===== src/rtl/pipe_stage_reg.sv =====
// pipe_stage_reg: elastic valid/ready pipeline register; define PIPE_STAGE_SKID_EN for a skid buffer.
module pipe_stage_reg #(
  parameter int WIDTH  = 32,
  parameter int FIELDS = 5
) (
  input  logic                    clock,
  input  logic                    reset_n,
  input  logic                    flush,
  input  logic                    in_valid,
  output logic                    in_ready,
  input  logic [FIELDS*WIDTH-1:0] in_data,
  output logic                    out_valid,
  input  logic                    out_ready,
  output logic [FIELDS*WIDTH-1:0] out_data,
  output logic [1:0]              occupancy
);
  localparam int BW = FIELDS * WIDTH;
  logic [1:0]    occ_q, occ_d;
  logic [BW-1:0] main_q, main_d;
  logic          accept, emit;
  assign out_valid = occ_q != 2'd0;
  assign out_data  = main_q;
  assign occupancy = occ_q;
  assign accept    = in_valid & in_ready;
  assign emit      = out_valid & out_ready;
`ifdef PIPE_STAGE_SKID_EN
  logic [BW-1:0] skid_q, skid_d;
  assign in_ready = occ_q != 2'd2;
  always_comb begin
    occ_d  = occ_q;
    main_d = main_q;
    skid_d = skid_q;
    case (occ_q)
      2'd0: begin
        occ_d  = accept ? 2'd1 : 2'd0;
        main_d = accept ? in_data : main_q;
      end
      2'd1: begin
        occ_d  = accept ? (emit ? 2'd1 : 2'd2) : (emit ? 2'd0 : 2'd1);
        main_d = (accept & emit) ? in_data : main_q;
        skid_d = (accept & !emit) ? in_data : skid_q;
      end
      default: begin
        occ_d  = emit ? 2'd1 : 2'd2;
        main_d = emit ? skid_q : main_q;
      end
    endcase
    if (flush) begin
      occ_d  = 2'd0;
      main_d = main_q;
      skid_d = skid_q;
    end
  end
  always_ff @(negedge clock or negedge reset_n) begin
    if (!reset_n) skid_q <= '0;
    else          skid_q <= skid_d;
  end
`else
  assign in_ready = !out_valid | out_ready;
  // With no skid slot, accept while full implies emit, so one entry is the ceiling.
  always_comb begin
    occ_d  = flush ? 2'd0 : {1'b0, accept | (occ_q[0] & !emit)};
    main_d = (accept & !flush) ? in_data : main_q;
  end
`endif
  always_ff @(negedge clock or negedge reset_n) begin
    if (!reset_n) begin
      occ_q  <= 2'd0;
      main_q <= '0;
    end else begin
      occ_q  <= occ_d;
      main_q <= main_d;
    end
  end
endmodule

===== config.mk =====
export PLATFORM = ihp-sg13g2
export DESIGN_NAME = pipe_stage_reg
export DESIGN_NICKNAME = d
export VERILOG_FILES = /design/src/rtl/pipe_stage_reg.sv
export SDC_FILE = /design/constraint.sdc
export NUM_CORES = 1
export LEC_CHECK = 0
export ABC_AREA = 1
export BUFFER_PORTS_ARGS = -buffer_cell sg13g2_buf_2
export CORE_MARGIN = 20
export CORE_UTILIZATION = 49
export CTS_CLUSTER_DIAMETER = 150
export DETAILED_ROUTE_END_ITERATION = 12
export PLACE_DENSITY = 0.94
export SLEW_MARGIN = 10
export SYNTH_ARGS = -nofsm -noshare
export SYNTH_HDL_FRONTEND = slang
export SYNTH_SLANG_ARGS = --single-unit
export TNS_END_PERCENT = 1

===== constraint.sdc =====
create_clock -name clock -period 1.3 [get_ports clock]
set_input_delay 0.39 -clock clock [delete_from_list [all_inputs] [get_ports clock]]
set_output_delay 0.39 -clock clock [all_outputs]
set_load 0.02 [all_outputs]

Word-level counts from Yosys, hierarchy flattened
Cells that the tools add are included. Widths: inputs -> output; s select.

Flip-flop bits (word level): 161. Input port bits: 165.

Mux-type cells: 1. Bitwise gates (word level): 6. Reductions and logical operators: 4.

Operators with widths (count): $and 1x1->1 (4); $logic_not 1->1 (3); $or 1x1->1 (2); $reduce_bool 2->1 (1); $mux 1 (1).

Longest topological paths before layout
Gate-level depths: netlist (run 1).

Word-level depth: 6. Gate-level depth with buffers: 9.

==> results of run 1 <==
report_power, final:
group          internal, uW  switching (uW)
clock network          4060            3210
registers              7650             419
logic                  1720            1610
logic make-up after synthesis:
logic type / share of synthesized area
other: 0.000583
AOI/OAI and AO/OA: 0.000728
and+or+nand+nor: 0.305
buffers and inverters: 0.0603
DFF: 0.633
layout make-up:
| cell class | instances | area [um2] |
|---|---|---|
| Tie cell | 1 | 7.26 |
| Inverter | 2 | 12.7 |
| Clock inverter | 162 | 882 |
| Clock buffer | 49 | 1500 |
| Sequential cell | 161 | 8070 |
| Timing Repair Buffer | 638 | 8090 |
| Fill cell | 542 | 2180 |
| Multi-Input combinational cell | 484 | 3890 |
final timing paths:
kind	slack, ns	cells past startpoint	start	end
min in group asynchronous	0.95	2	reset_n	out_data[74]
max in group asynchronous	-0.02	5	reset_n	out_data[125]
max reg2reg	0.15	7	occupancy[0]	out_data[109]
min reg2reg	0.32	2	out_data[152]	out_data[152]
max	-0.63	4	occupancy[0]	in_ready
min	0.32	2	out_data[152]	out_data[152]
sequential cells by signal, indices dropped and copies added, names as in the netlist:
signal	cells
occupancy	1
out_data	160
cells in the mapped netlist:
master    instances  area share
a21oi_1           1     0.00073
buf_1            16      0.0093
buf_16            1      0.0036
buf_2            24       0.017
buf_8            15       0.028
dfrbpq_1        161        0.63
inv_1             2     0.00087
inv_2             1     0.00058
nand2_1         321        0.19
nand2_2           1     0.00087
nand3_1         160        0.12
nor2_2            1     0.00087
tielo             1     0.00058
metal layers:
metal / vias to the layer above / global-route usage / share of wire
Metal1: 3991 / - / -
Metal2: 4682 / 0.476 / 0.46
Metal3: 1203 / 0.217 / 0.35
Metal4: 63 / 0.0571 / 0.18
Metal5: - / 0 / 0.0053
timing repair:
item / CTS / global route
gates resized for setup: 172 / 101
pin swaps: 2 / 8
endpoints found under the setup margin: 347 / 324
setup buffers: 3 / 3
gates cloned: 0 / 0
worst max-delay path, cell delays in order (launching register included):
cell      delay (ns)
dfrbpq_2        0.19
nand2_2         0.07
buf_8           0.09
buf_16          0.07
buf_16          0.07
per-stage QoR:
step	total power, uW	hold WS (ns)	area (um2)	TNS (ns)	cells
finish	18700	0.320	22400	-115.78	1497
detailed placement	10700	0.284	18100	-141.08	1281
global route	19100	0.337	22400	-123.60	1497
CTS	17600	0.297	21800	-107.79	1494
global placement	10600	0.274	18000	-129.76	1277
floorplan	9220	0.324	12500	-59.04	705
==> flow_metrics.tcl, run 1 <==
set metrics [dict create \
    fp.dieW_um 199 \
    crit_required_ns 0.91 \
    die_area_um2 39800 \
    grt_overflow 0 \
    pre_cts_slack_ns -0.672 \
    cts_hold_buffers 0 \
    well_tap_count 0 \
    crit_path_end_kind "output pin" \
    violations "max-fanout violations, negative setup slack" \
    clock_path_buffers 3 \
    hpwl_um 30900 \
    area_growth_pct 80.2 \
    finalHoldViolCount 0 \
    powerDensity_nw_per_um2 832 \
    setup_violations 334 \
    cap_violations 0 \
    numPortBuffers 327 \
    ant_nets 0 \
    drt_iter0_drc 1578 \
    viasPerCell 6.64 \
    grt_util_all_layers 0.178 \
    ys_warn_count 1 \
    final_cell_mix "300 x nand2_1, 269 x buf_2, 186 x buf_1, 180 x buf_8, 163 x inv_1" \
    crit_path_start_kind "flip-flop" \
    finalMaxSlewViolations 0 \
    start_util 0.506 \
    numClockSinks 161 \
    cts_htree_levels 5 \
    wl_metal3_um 21000 \
    antenna_cells 0 \
    first_global_vias 8848 \
    hold_class "flip-flop to flip-flop" \
    synth_nets 870 \
    drv_fanout 1 \
    routedWlPerCell_um 40.2 \
    syn_area_per_cell_um2 17.7 \
    rows 41 \
    fin_ws_ns -0.634 \
    metal4_length_um 11100 \
    p_leak_uw 0.449 \
    crit_type "flip-flop to output pin" \
    nets 1663 \
    routed-via-count 9939 \
    synth-seq-cells 161 \
    routed_wl_um 60100 \
    cts_buffers 49 \
    cts_tree "built" \
    final_core_util 0.912 \
    netlist_area_um2 12500 \
    grt_pass1_wl_um 76100 \
    skew_ns 0.0472 \
    rsz0062_at_grt "true" \
    synthCells 705 \
    cts-root-buf "buf_8" \
    pin_count 329 \
    synth_cell_types 13 \
    core_area_um2 24600 \
    maxSlewHeadroom 0.924 \
    ys_seq_area_frac 0.633 \
    wl_metal2_um 27600 \
    outcome "finished with violations" \
    arrival_ns 1.54 \
    first_pass_iters 5 \
    die_h_um 199 \
    gp_congestion 0.628 \
    clock_latency_ns 0.44 \
    irDropWorstVdd_v 0.0102 \
    final_common_cell "nand2_1" \
    cp_max_fo 2 \
    drive_gt1_frac 0.416 \
    worst_pin_slew_ns 0.189 \
    grt_max_degree 17 \
    antenna_found_initial 0 \
    clk_pin_slew_ns 0.05 \
    drc_errors 0 \
]
Note: power is estimated with default switching activity, not from simulation.
==> inputs of run 2 (changes only) <==
--- a/config.mk
+++ b/config.mk
@@ -16,4 +16,3 @@
 export SYNTH_ARGS = -nofsm -noshare
 export SYNTH_HDL_FRONTEND = slang
 export SYNTH_SLANG_ARGS = --single-unit
-export TNS_END_PERCENT = 1
==> flow_metrics.tcl, run 2 <==
set metrics [dict create \
    outcome "stopped before the end" \
    lastStage "global routing" \
    stop_error "[ERROR DPL-0038] Utilization greater than 100%, impossible to legalize" \
    yosysMostFrequentCell "nand2_1" \
    ys_warn_count 1 \
    grt_max_degree 17 \
    dp_cells 1283 \
    clock_path_buffers 3 \
    start_util 0.506 \
    synth_ff_type "dfrbpq_1" \
    endpoint_type "output port" \
    synth_top_area_frac 0.633 \
    synthCells 705 \
    synth-xor-area-share 0 \
    synth_cell_types 13 \
    ys_top_cells_by_area "dfrbpq_1 63%, nand2_1 19%, nand3_1 12%" \
    die_h_um 199 \
    synth_nets 870 \
    synth_comb_area_leader "simple AND/OR/NAND/NOR gates" \
    netlist_area_um2 12500 \
    fp.dieW_um 199 \
    gp_congestion 0.591 \
    synth_compound_area_frac 0.000728 \
    muxShareOfSynthArea 0 \
    yosys.area.top_type "dfrbpq_1" \
    crit_endpoint "in_ready" \
    numPortBuffers 327 \
    synth_simple_gate_area_share 0.305 \
    cts_htree_levels 5 \
    pin_count 329 \
    numClockSinks 161 \
    ys_seq_area_frac 0.633 \
    rows 41 \
    cts_buffers 49 \
    hpwl_um 31100 \
    synthTopCellsByCount "321 x nand2_1, 161 x dfrbpq_1, 160 x nand3_1" \
    cts-root-buf "buf_8" \
    syn_area_per_cell_um2 17.7 \
    synth-seq-cells 161 \
]
run 2: metrics by stage:
step | hold WS [ns] | setup TNS (ns) | area (um2) | util | setup slack [ns]
after floorplan | 0.324 | -57.41 | 12500 | - | -0.376
after global placement | 0.275 | -125.14 | 18200 | 0.739 | -0.595
after detailed placement | 0.280 | -131.31 | 18200 | 0.739 | -0.633
after CTS | 0.304 | -103.32 | 23900 | 0.971 | -0.677
run 2: logic make-up after synthesis:
family,Yosys count
and+or+nand+nor,483
buffers and inverters,59
other,1
AOI/OAI and AO/OA,1
DFF,161
run 2: timing repair:
item | 4_1_cts
setup endpoints to repair | 324
hold buffers | 0
gates resized for setup | 363
pin swaps | 2
setup buffers | 67
gates cloned | 0
==> inputs of run 3 (changes only) <==
--- a/config.mk
+++ b/config.mk
@@ -8,10 +8,9 @@
 export ABC_AREA = 1
 export BUFFER_PORTS_ARGS = -buffer_cell sg13g2_buf_2
 export CORE_MARGIN = 20
-export CORE_UTILIZATION = 49
-export CTS_CLUSTER_DIAMETER = 150
+export CORE_UTILIZATION = 35
 export DETAILED_ROUTE_END_ITERATION = 12
-export PLACE_DENSITY = 0.94
+export PLACE_DENSITY_LB_ADDON = 0.15
 export SLEW_MARGIN = 10
 export SYNTH_ARGS = -nofsm -noshare
 export SYNTH_HDL_FRONTEND = slang
==> flow_metrics.tcl, run 3 (same netlist as run 1, synthesis figures left out) <==
set metrics [dict create \
    worst_pin_slew_ns 0.176 \
    ant_nets 0 \
    die_h_um 229 \
    crit_path_end_kind "output pin" \
    drc_errors 0 \
    tns_ns -99.79 \
    numClockSinks 161 \
    p_int_uw 14000 \
    start_util 0.357 \
    routed-via-count 7506 \
    cts_htree_levels 5 \
    rows 49 \
    numPortBuffers 327 \
    grt_max_degree 17 \
    clock_path_buffers 3 \
    cts_buffers 49 \
    largest_reg_flops 160 \
    place_area_um2 18300 \
    final_area_um2 24200 \
    hpwl_um 28800 \
    cts-root-buf "buf_8" \
    grt_pass1_wl_um 58900 \
    metal4_length_um 812 \
    max_stage_delay_ns 0.19 \
    violations "max-fanout violations, negative setup slack" \
    fp.dieW_um 229 \
    antenna_found_initial 0 \
    crit_path_cell_trace "nand2_2 -> buf_8 -> buf_16 -> buf_16" \
    wl_metal2_um 22500 \
    setup_violations 323 \
    nets 1710 \
    area_growth_pct 94.5 \
    finalHoldViolCount 0 \
    path_buf_inv 3 \
    fin_ws_ns -0.602 \
    well_tap_count 0 \
    grt_overflow 0 \
    finalMaxSlewViolations 0 \
    multiInputGateArea_um2 3860 \
    dp_cells 1251 \
    power_frac_clock 0.354 \
    cp_common_cell "buf_16" \
    drive_gt1_frac 0.434 \
    drt_iter0_drc 323 \
    wl_metal3_um 17200 \
    maxSlewHeadroom 0.930 \
    crit_path_start_kind "flip-flop" \
    gp_congestion 0.598 \
    final_cell_mix "308 x nand2_1, 267 x buf_8, 241 x buf_1, 184 x buf_2, 163 x inv_1" \
    regArea_um2 8180 \
    stdcell_count 1544 \
    rsz0062_at_grt "true" \
    cp_max_fo 2 \
    hold_class "flip-flop to flip-flop" \
    die_area_um2 52300 \
    skew_ns 0.0119 \
    irDropWorstVdd_v 0.0157 \
    pin_count 329 \
    antenna_cells 0 \
    crit_required_ns 0.91 \
    pwr-share-seq 0.448 \
    routedWlPerCell_um 26.2 \
    highest_layer "Metal4" \
    clk_pin_slew_ns 0.03 \
    viasPerCell 4.86 \
    cap_violations 0 \
    first_pass_iters 4 \
    p_sw_uw 4130 \
    cts_tree "built" \
    routed_wl_um 40500 \
    final_common_cell "nand2_1" \
    first_global_vias 7822 \
    core_area_um2 34900 \
    crit_slowest_cell "dfrbpq_2" \
    outcome "finished with violations" \
    p_sw_frac 0.228 \
    grt_util_all_layers 0.100 \
    crit_type "flip-flop to output pin" \
    final_core_util 0.695 \
    fillers 1590 \
    clock_latency_ns 0.40 \
    p_comb_frac 0.197 \
    arrival_ns 1.51 \
    crit_family "buffers and inverters" \
    drv_fanout 1 \
    powerDensity_nw_per_um2 748 \
    p_leak_uw 0.957 \
]
[run 3: layout make-up]
cell class	instances	area share
clock buffers	49	0.0621
clock inverters	162	0.0364
inverters	2	0.000973
multi-input cells	484	0.159
flip-flops and latches	161	0.338
tie cells	1	0.000299
repair buffers	685	0.403
[run 3: what timing repair did]
action,in CTS,in global routing
pin swaps,5,6
hold buffers,0,0
gates resized for setup,359,19
setup endpoints to repair,321,323
setup buffers,50,41
gates cloned,0,0
[run 3: worst min-delay path: cells and delay by family (launching register included)]
family	cells	cell delay, ns
DFF	1	0.19
and+or+nand+nor	2	0.08
[run 3: metrics by stage]
stage	hold WS [ns]	setup WS, ns	power (uW)
after CTS	0.299	-0.619	18000
after detailed placement	0.279	-0.571	10700
final	0.302	-0.602	18100
after floorplan	0.324	-0.376	9240
after global placement	0.274	-0.568	10700
after global routing	0.309	-0.667	18900
[run 3: path summary, 6_finish.rpt]
check	from	end	slack, ns	cells after the start
setup reg to reg	occupancy[0]	out_data[53]	0.31	9
hold / removal	out_data[62]	out_data[62]	0.30	2
hold reg to reg	out_data[62]	out_data[62]	0.30	2
setup / recovery	occupancy[0]	in_ready	-0.60	4
min in group asynchronous	reset_n	out_data[7]	1.02	3
max in group asynchronous	reset_n	out_data[105]	0.13	4
[run 3: metal layers]
layer | track usage | up-vias
Metal1 | - | 4089
Metal5 | 0 | -
Metal2 | 0.253 | 3304
Metal3 | 0.155 | 113
Metal4 | 0.00321 | 0
[run 3: power by group through the flow]
stage / Sequential, uW / Combinational [uW] / Clock [uW]
global placement: 7810 / 2380 / 531
CTS: 8120 / 3460 / 6400
global route: 8170 / 3800 / 6940
detailed placement: 7820 / 2400 / 531
floorplan: 8200 / 507 / 531
finish: 8130 / 3580 / 6420
==> inputs of run 4 (changes only) <==
--- a/config.mk
+++ b/config.mk
@@ -6,9 +6,10 @@
 export NUM_CORES = 1
 export LEC_CHECK = 0
 export ABC_AREA = 1
-export BUFFER_PORTS_ARGS = -buffer_cell sg13g2_buf_2
+export BUFFER_PORTS_ARGS = -buffer_cell sg13g2_buf_1
 export CORE_MARGIN = 20
 export CORE_UTILIZATION = 35
+export CTS_CLUSTER_DIAMETER = 100
 export DETAILED_ROUTE_END_ITERATION = 12
 export PLACE_DENSITY_LB_ADDON = 0.15
 export SLEW_MARGIN = 10
==> flow_metrics.tcl, run 4 (same netlist as run 1, synthesis figures left out) <==
set metrics [dict create \
    outcome "finished with violations" \
    violations "max-fanout violations, negative setup slack" \
    setup_violations 324 \
    drt_iter0_drc 493 \
    first_pass_iters 5 \
    powerDensity_nw_per_um2 723 \
    finalMaxSlewViolations 0 \
    r2r.worst_path.cells 13 \
    die_area_um2 52300 \
    grt_util_all_layers 0.101 \
    start_util 0.357 \
    fin_ws_ns -0.623 \
    drv_fanout 1 \
    pre_cts_slack_ns -0.646 \
    first_global_vias 7926 \
    ant_nets 0 \
    finalHoldViolCount 0 \
    grt_overflow 0 \
    holdPathStages 2 \
    routed-via-count 8107 \
    numClockSinks 161 \
    crit_required_ns 0.91 \
    drive_gt1_frac 0.469 \
    r2r-start "occupancy[0]" \
    nets 1754 \
    cts_hold_buffers 0 \
    r2r_end "out_data[58]" \
    crit_path_start_kind "flip-flop" \
    gp_congestion 0.592 \
    hold_class "flip-flop to flip-flop" \
    die_h_um 229 \
    tns_ns -139.87 \
    cap_violations 0 \
    antenna_cells 0 \
    drc_errors 0 \
    rsz0062_at_grt "true" \
    fp.dieW_um 229 \
    crit_path_end_kind "output pin" \
    viasPerCell 5.11 \
    cts_buffers 49 \
    clock_path_buffers 3 \
    clk_pin_slew_ns 0.03 \
    irDropWorstVdd_v 0.0172 \
    final_cell_mix "438 x buf_1, 244 x buf_8, 241 x nand2_2, 162 x inv_1, 161 x dfrbpq_2" \
    maxSlewHeadroom 0.931 \
    rows 49 \
    arrival_ns 1.53 \
    cts_htree_levels 5 \
    numPortBuffers 327 \
    core_area_um2 34900 \
    hpwl_um 28800 \
    cp_max_fo 2 \
    clock_latency_ns 0.41 \
    well_tap_count 0 \
    p_leak_uw 0.904 \
    whs_endpoint "out_data[24]" \
    cts_tree "built" \
    routedWlPerCell_um 28.9 \
    crit_type "flip-flop to output pin" \
    area_growth_pct 108 \
    grt_max_degree 17 \
    routed_wl_um 45800 \
    pin_count 329 \
    skew_ns 0.0294 \
    min-delay-start "out_data[24]" \
    largest_reg_flops 160 \
    final_core_util 0.745 \
    r2r_setup_slack_ns 0.02 \
    grt_pass1_wl_um 59500 \
    cts-root-buf "buf_8" \
    antenna_found_initial 0 \
    final_common_cell "buf_1" \
    worst_pin_slew_ns 0.174 \
]
==> run 4: report_power, final <==
part | internal [uW] | switching (uW)
combinational | 2430 | 1600
sequential | 7740 | 411
clock | 4050 | 2550
total | 14200 | 4550
==> run 4: timing repair <==
| item | 4_1_cts | 5_1_grt |
|---|---|---|
| pin swaps | 1 | 0 |
| gates resized for setup | 520 | 313 |
| endpoints found under the setup margin | 323 | 324 |
| setup buffers | 44 | 92 |
==> run 4: worst max path at each step <==
stage	startpoint	endpoint	slack [ns]
2_1_floorplan	in_valid	out_data[0]	-0.38
3_3_place_gp	in_valid	out_data[79]	-0.56
3_5_place_dp	out_ready	out_data[28]	-0.65
4_1_cts	occupancy[0]	in_ready	-0.63
5_1_grt	occupancy[0]	in_ready	-0.66
6_report	occupancy[0]	in_ready	-0.62
==> run 4: critical path: stages, from the launching register on <==
cell and delay (ns):
dfrbpq_2 0.19, nand2_2 0.07, buf_8 0.10, buf_16 0.07, buf_16 0.07
==> run 4: routing by layer <==
layer,up-vias,track usage,wire length [um]
Metal1,4183,-,-
Metal2,3650,0.253,25400
Metal3,274,0.156,18400
Metal4,0,0.00414,2030
Metal5,-,0,0
==> run 4: layout make-up <==
cell class              instances  area (um2)
clock buffers                  49        1500
repair buffers                729       10700
fillers                      1380        8900
flip-flops and latches        161        8180
inverters                       2        36.3
multi-input cells             484        4680
tie cells                       1        7.26
clock inverters               162         882
==> run 4: stage by stage <==
step / power (uW) / instance area (um2) / cells / hold slack (ns)
after floorplan: 9240 / 12500 / 705 / 0.324
after global placement: 10500 / 17500 / 1252 / 0.275
after detailed placement: 10500 / 17500 / 1253 / 0.280
after CTS: 17900 / 23400 / 1499 / 0.299
after global routing: 19500 / 26000 / 1588 / 0.344
final: 18800 / 26000 / 1588 / 0.312
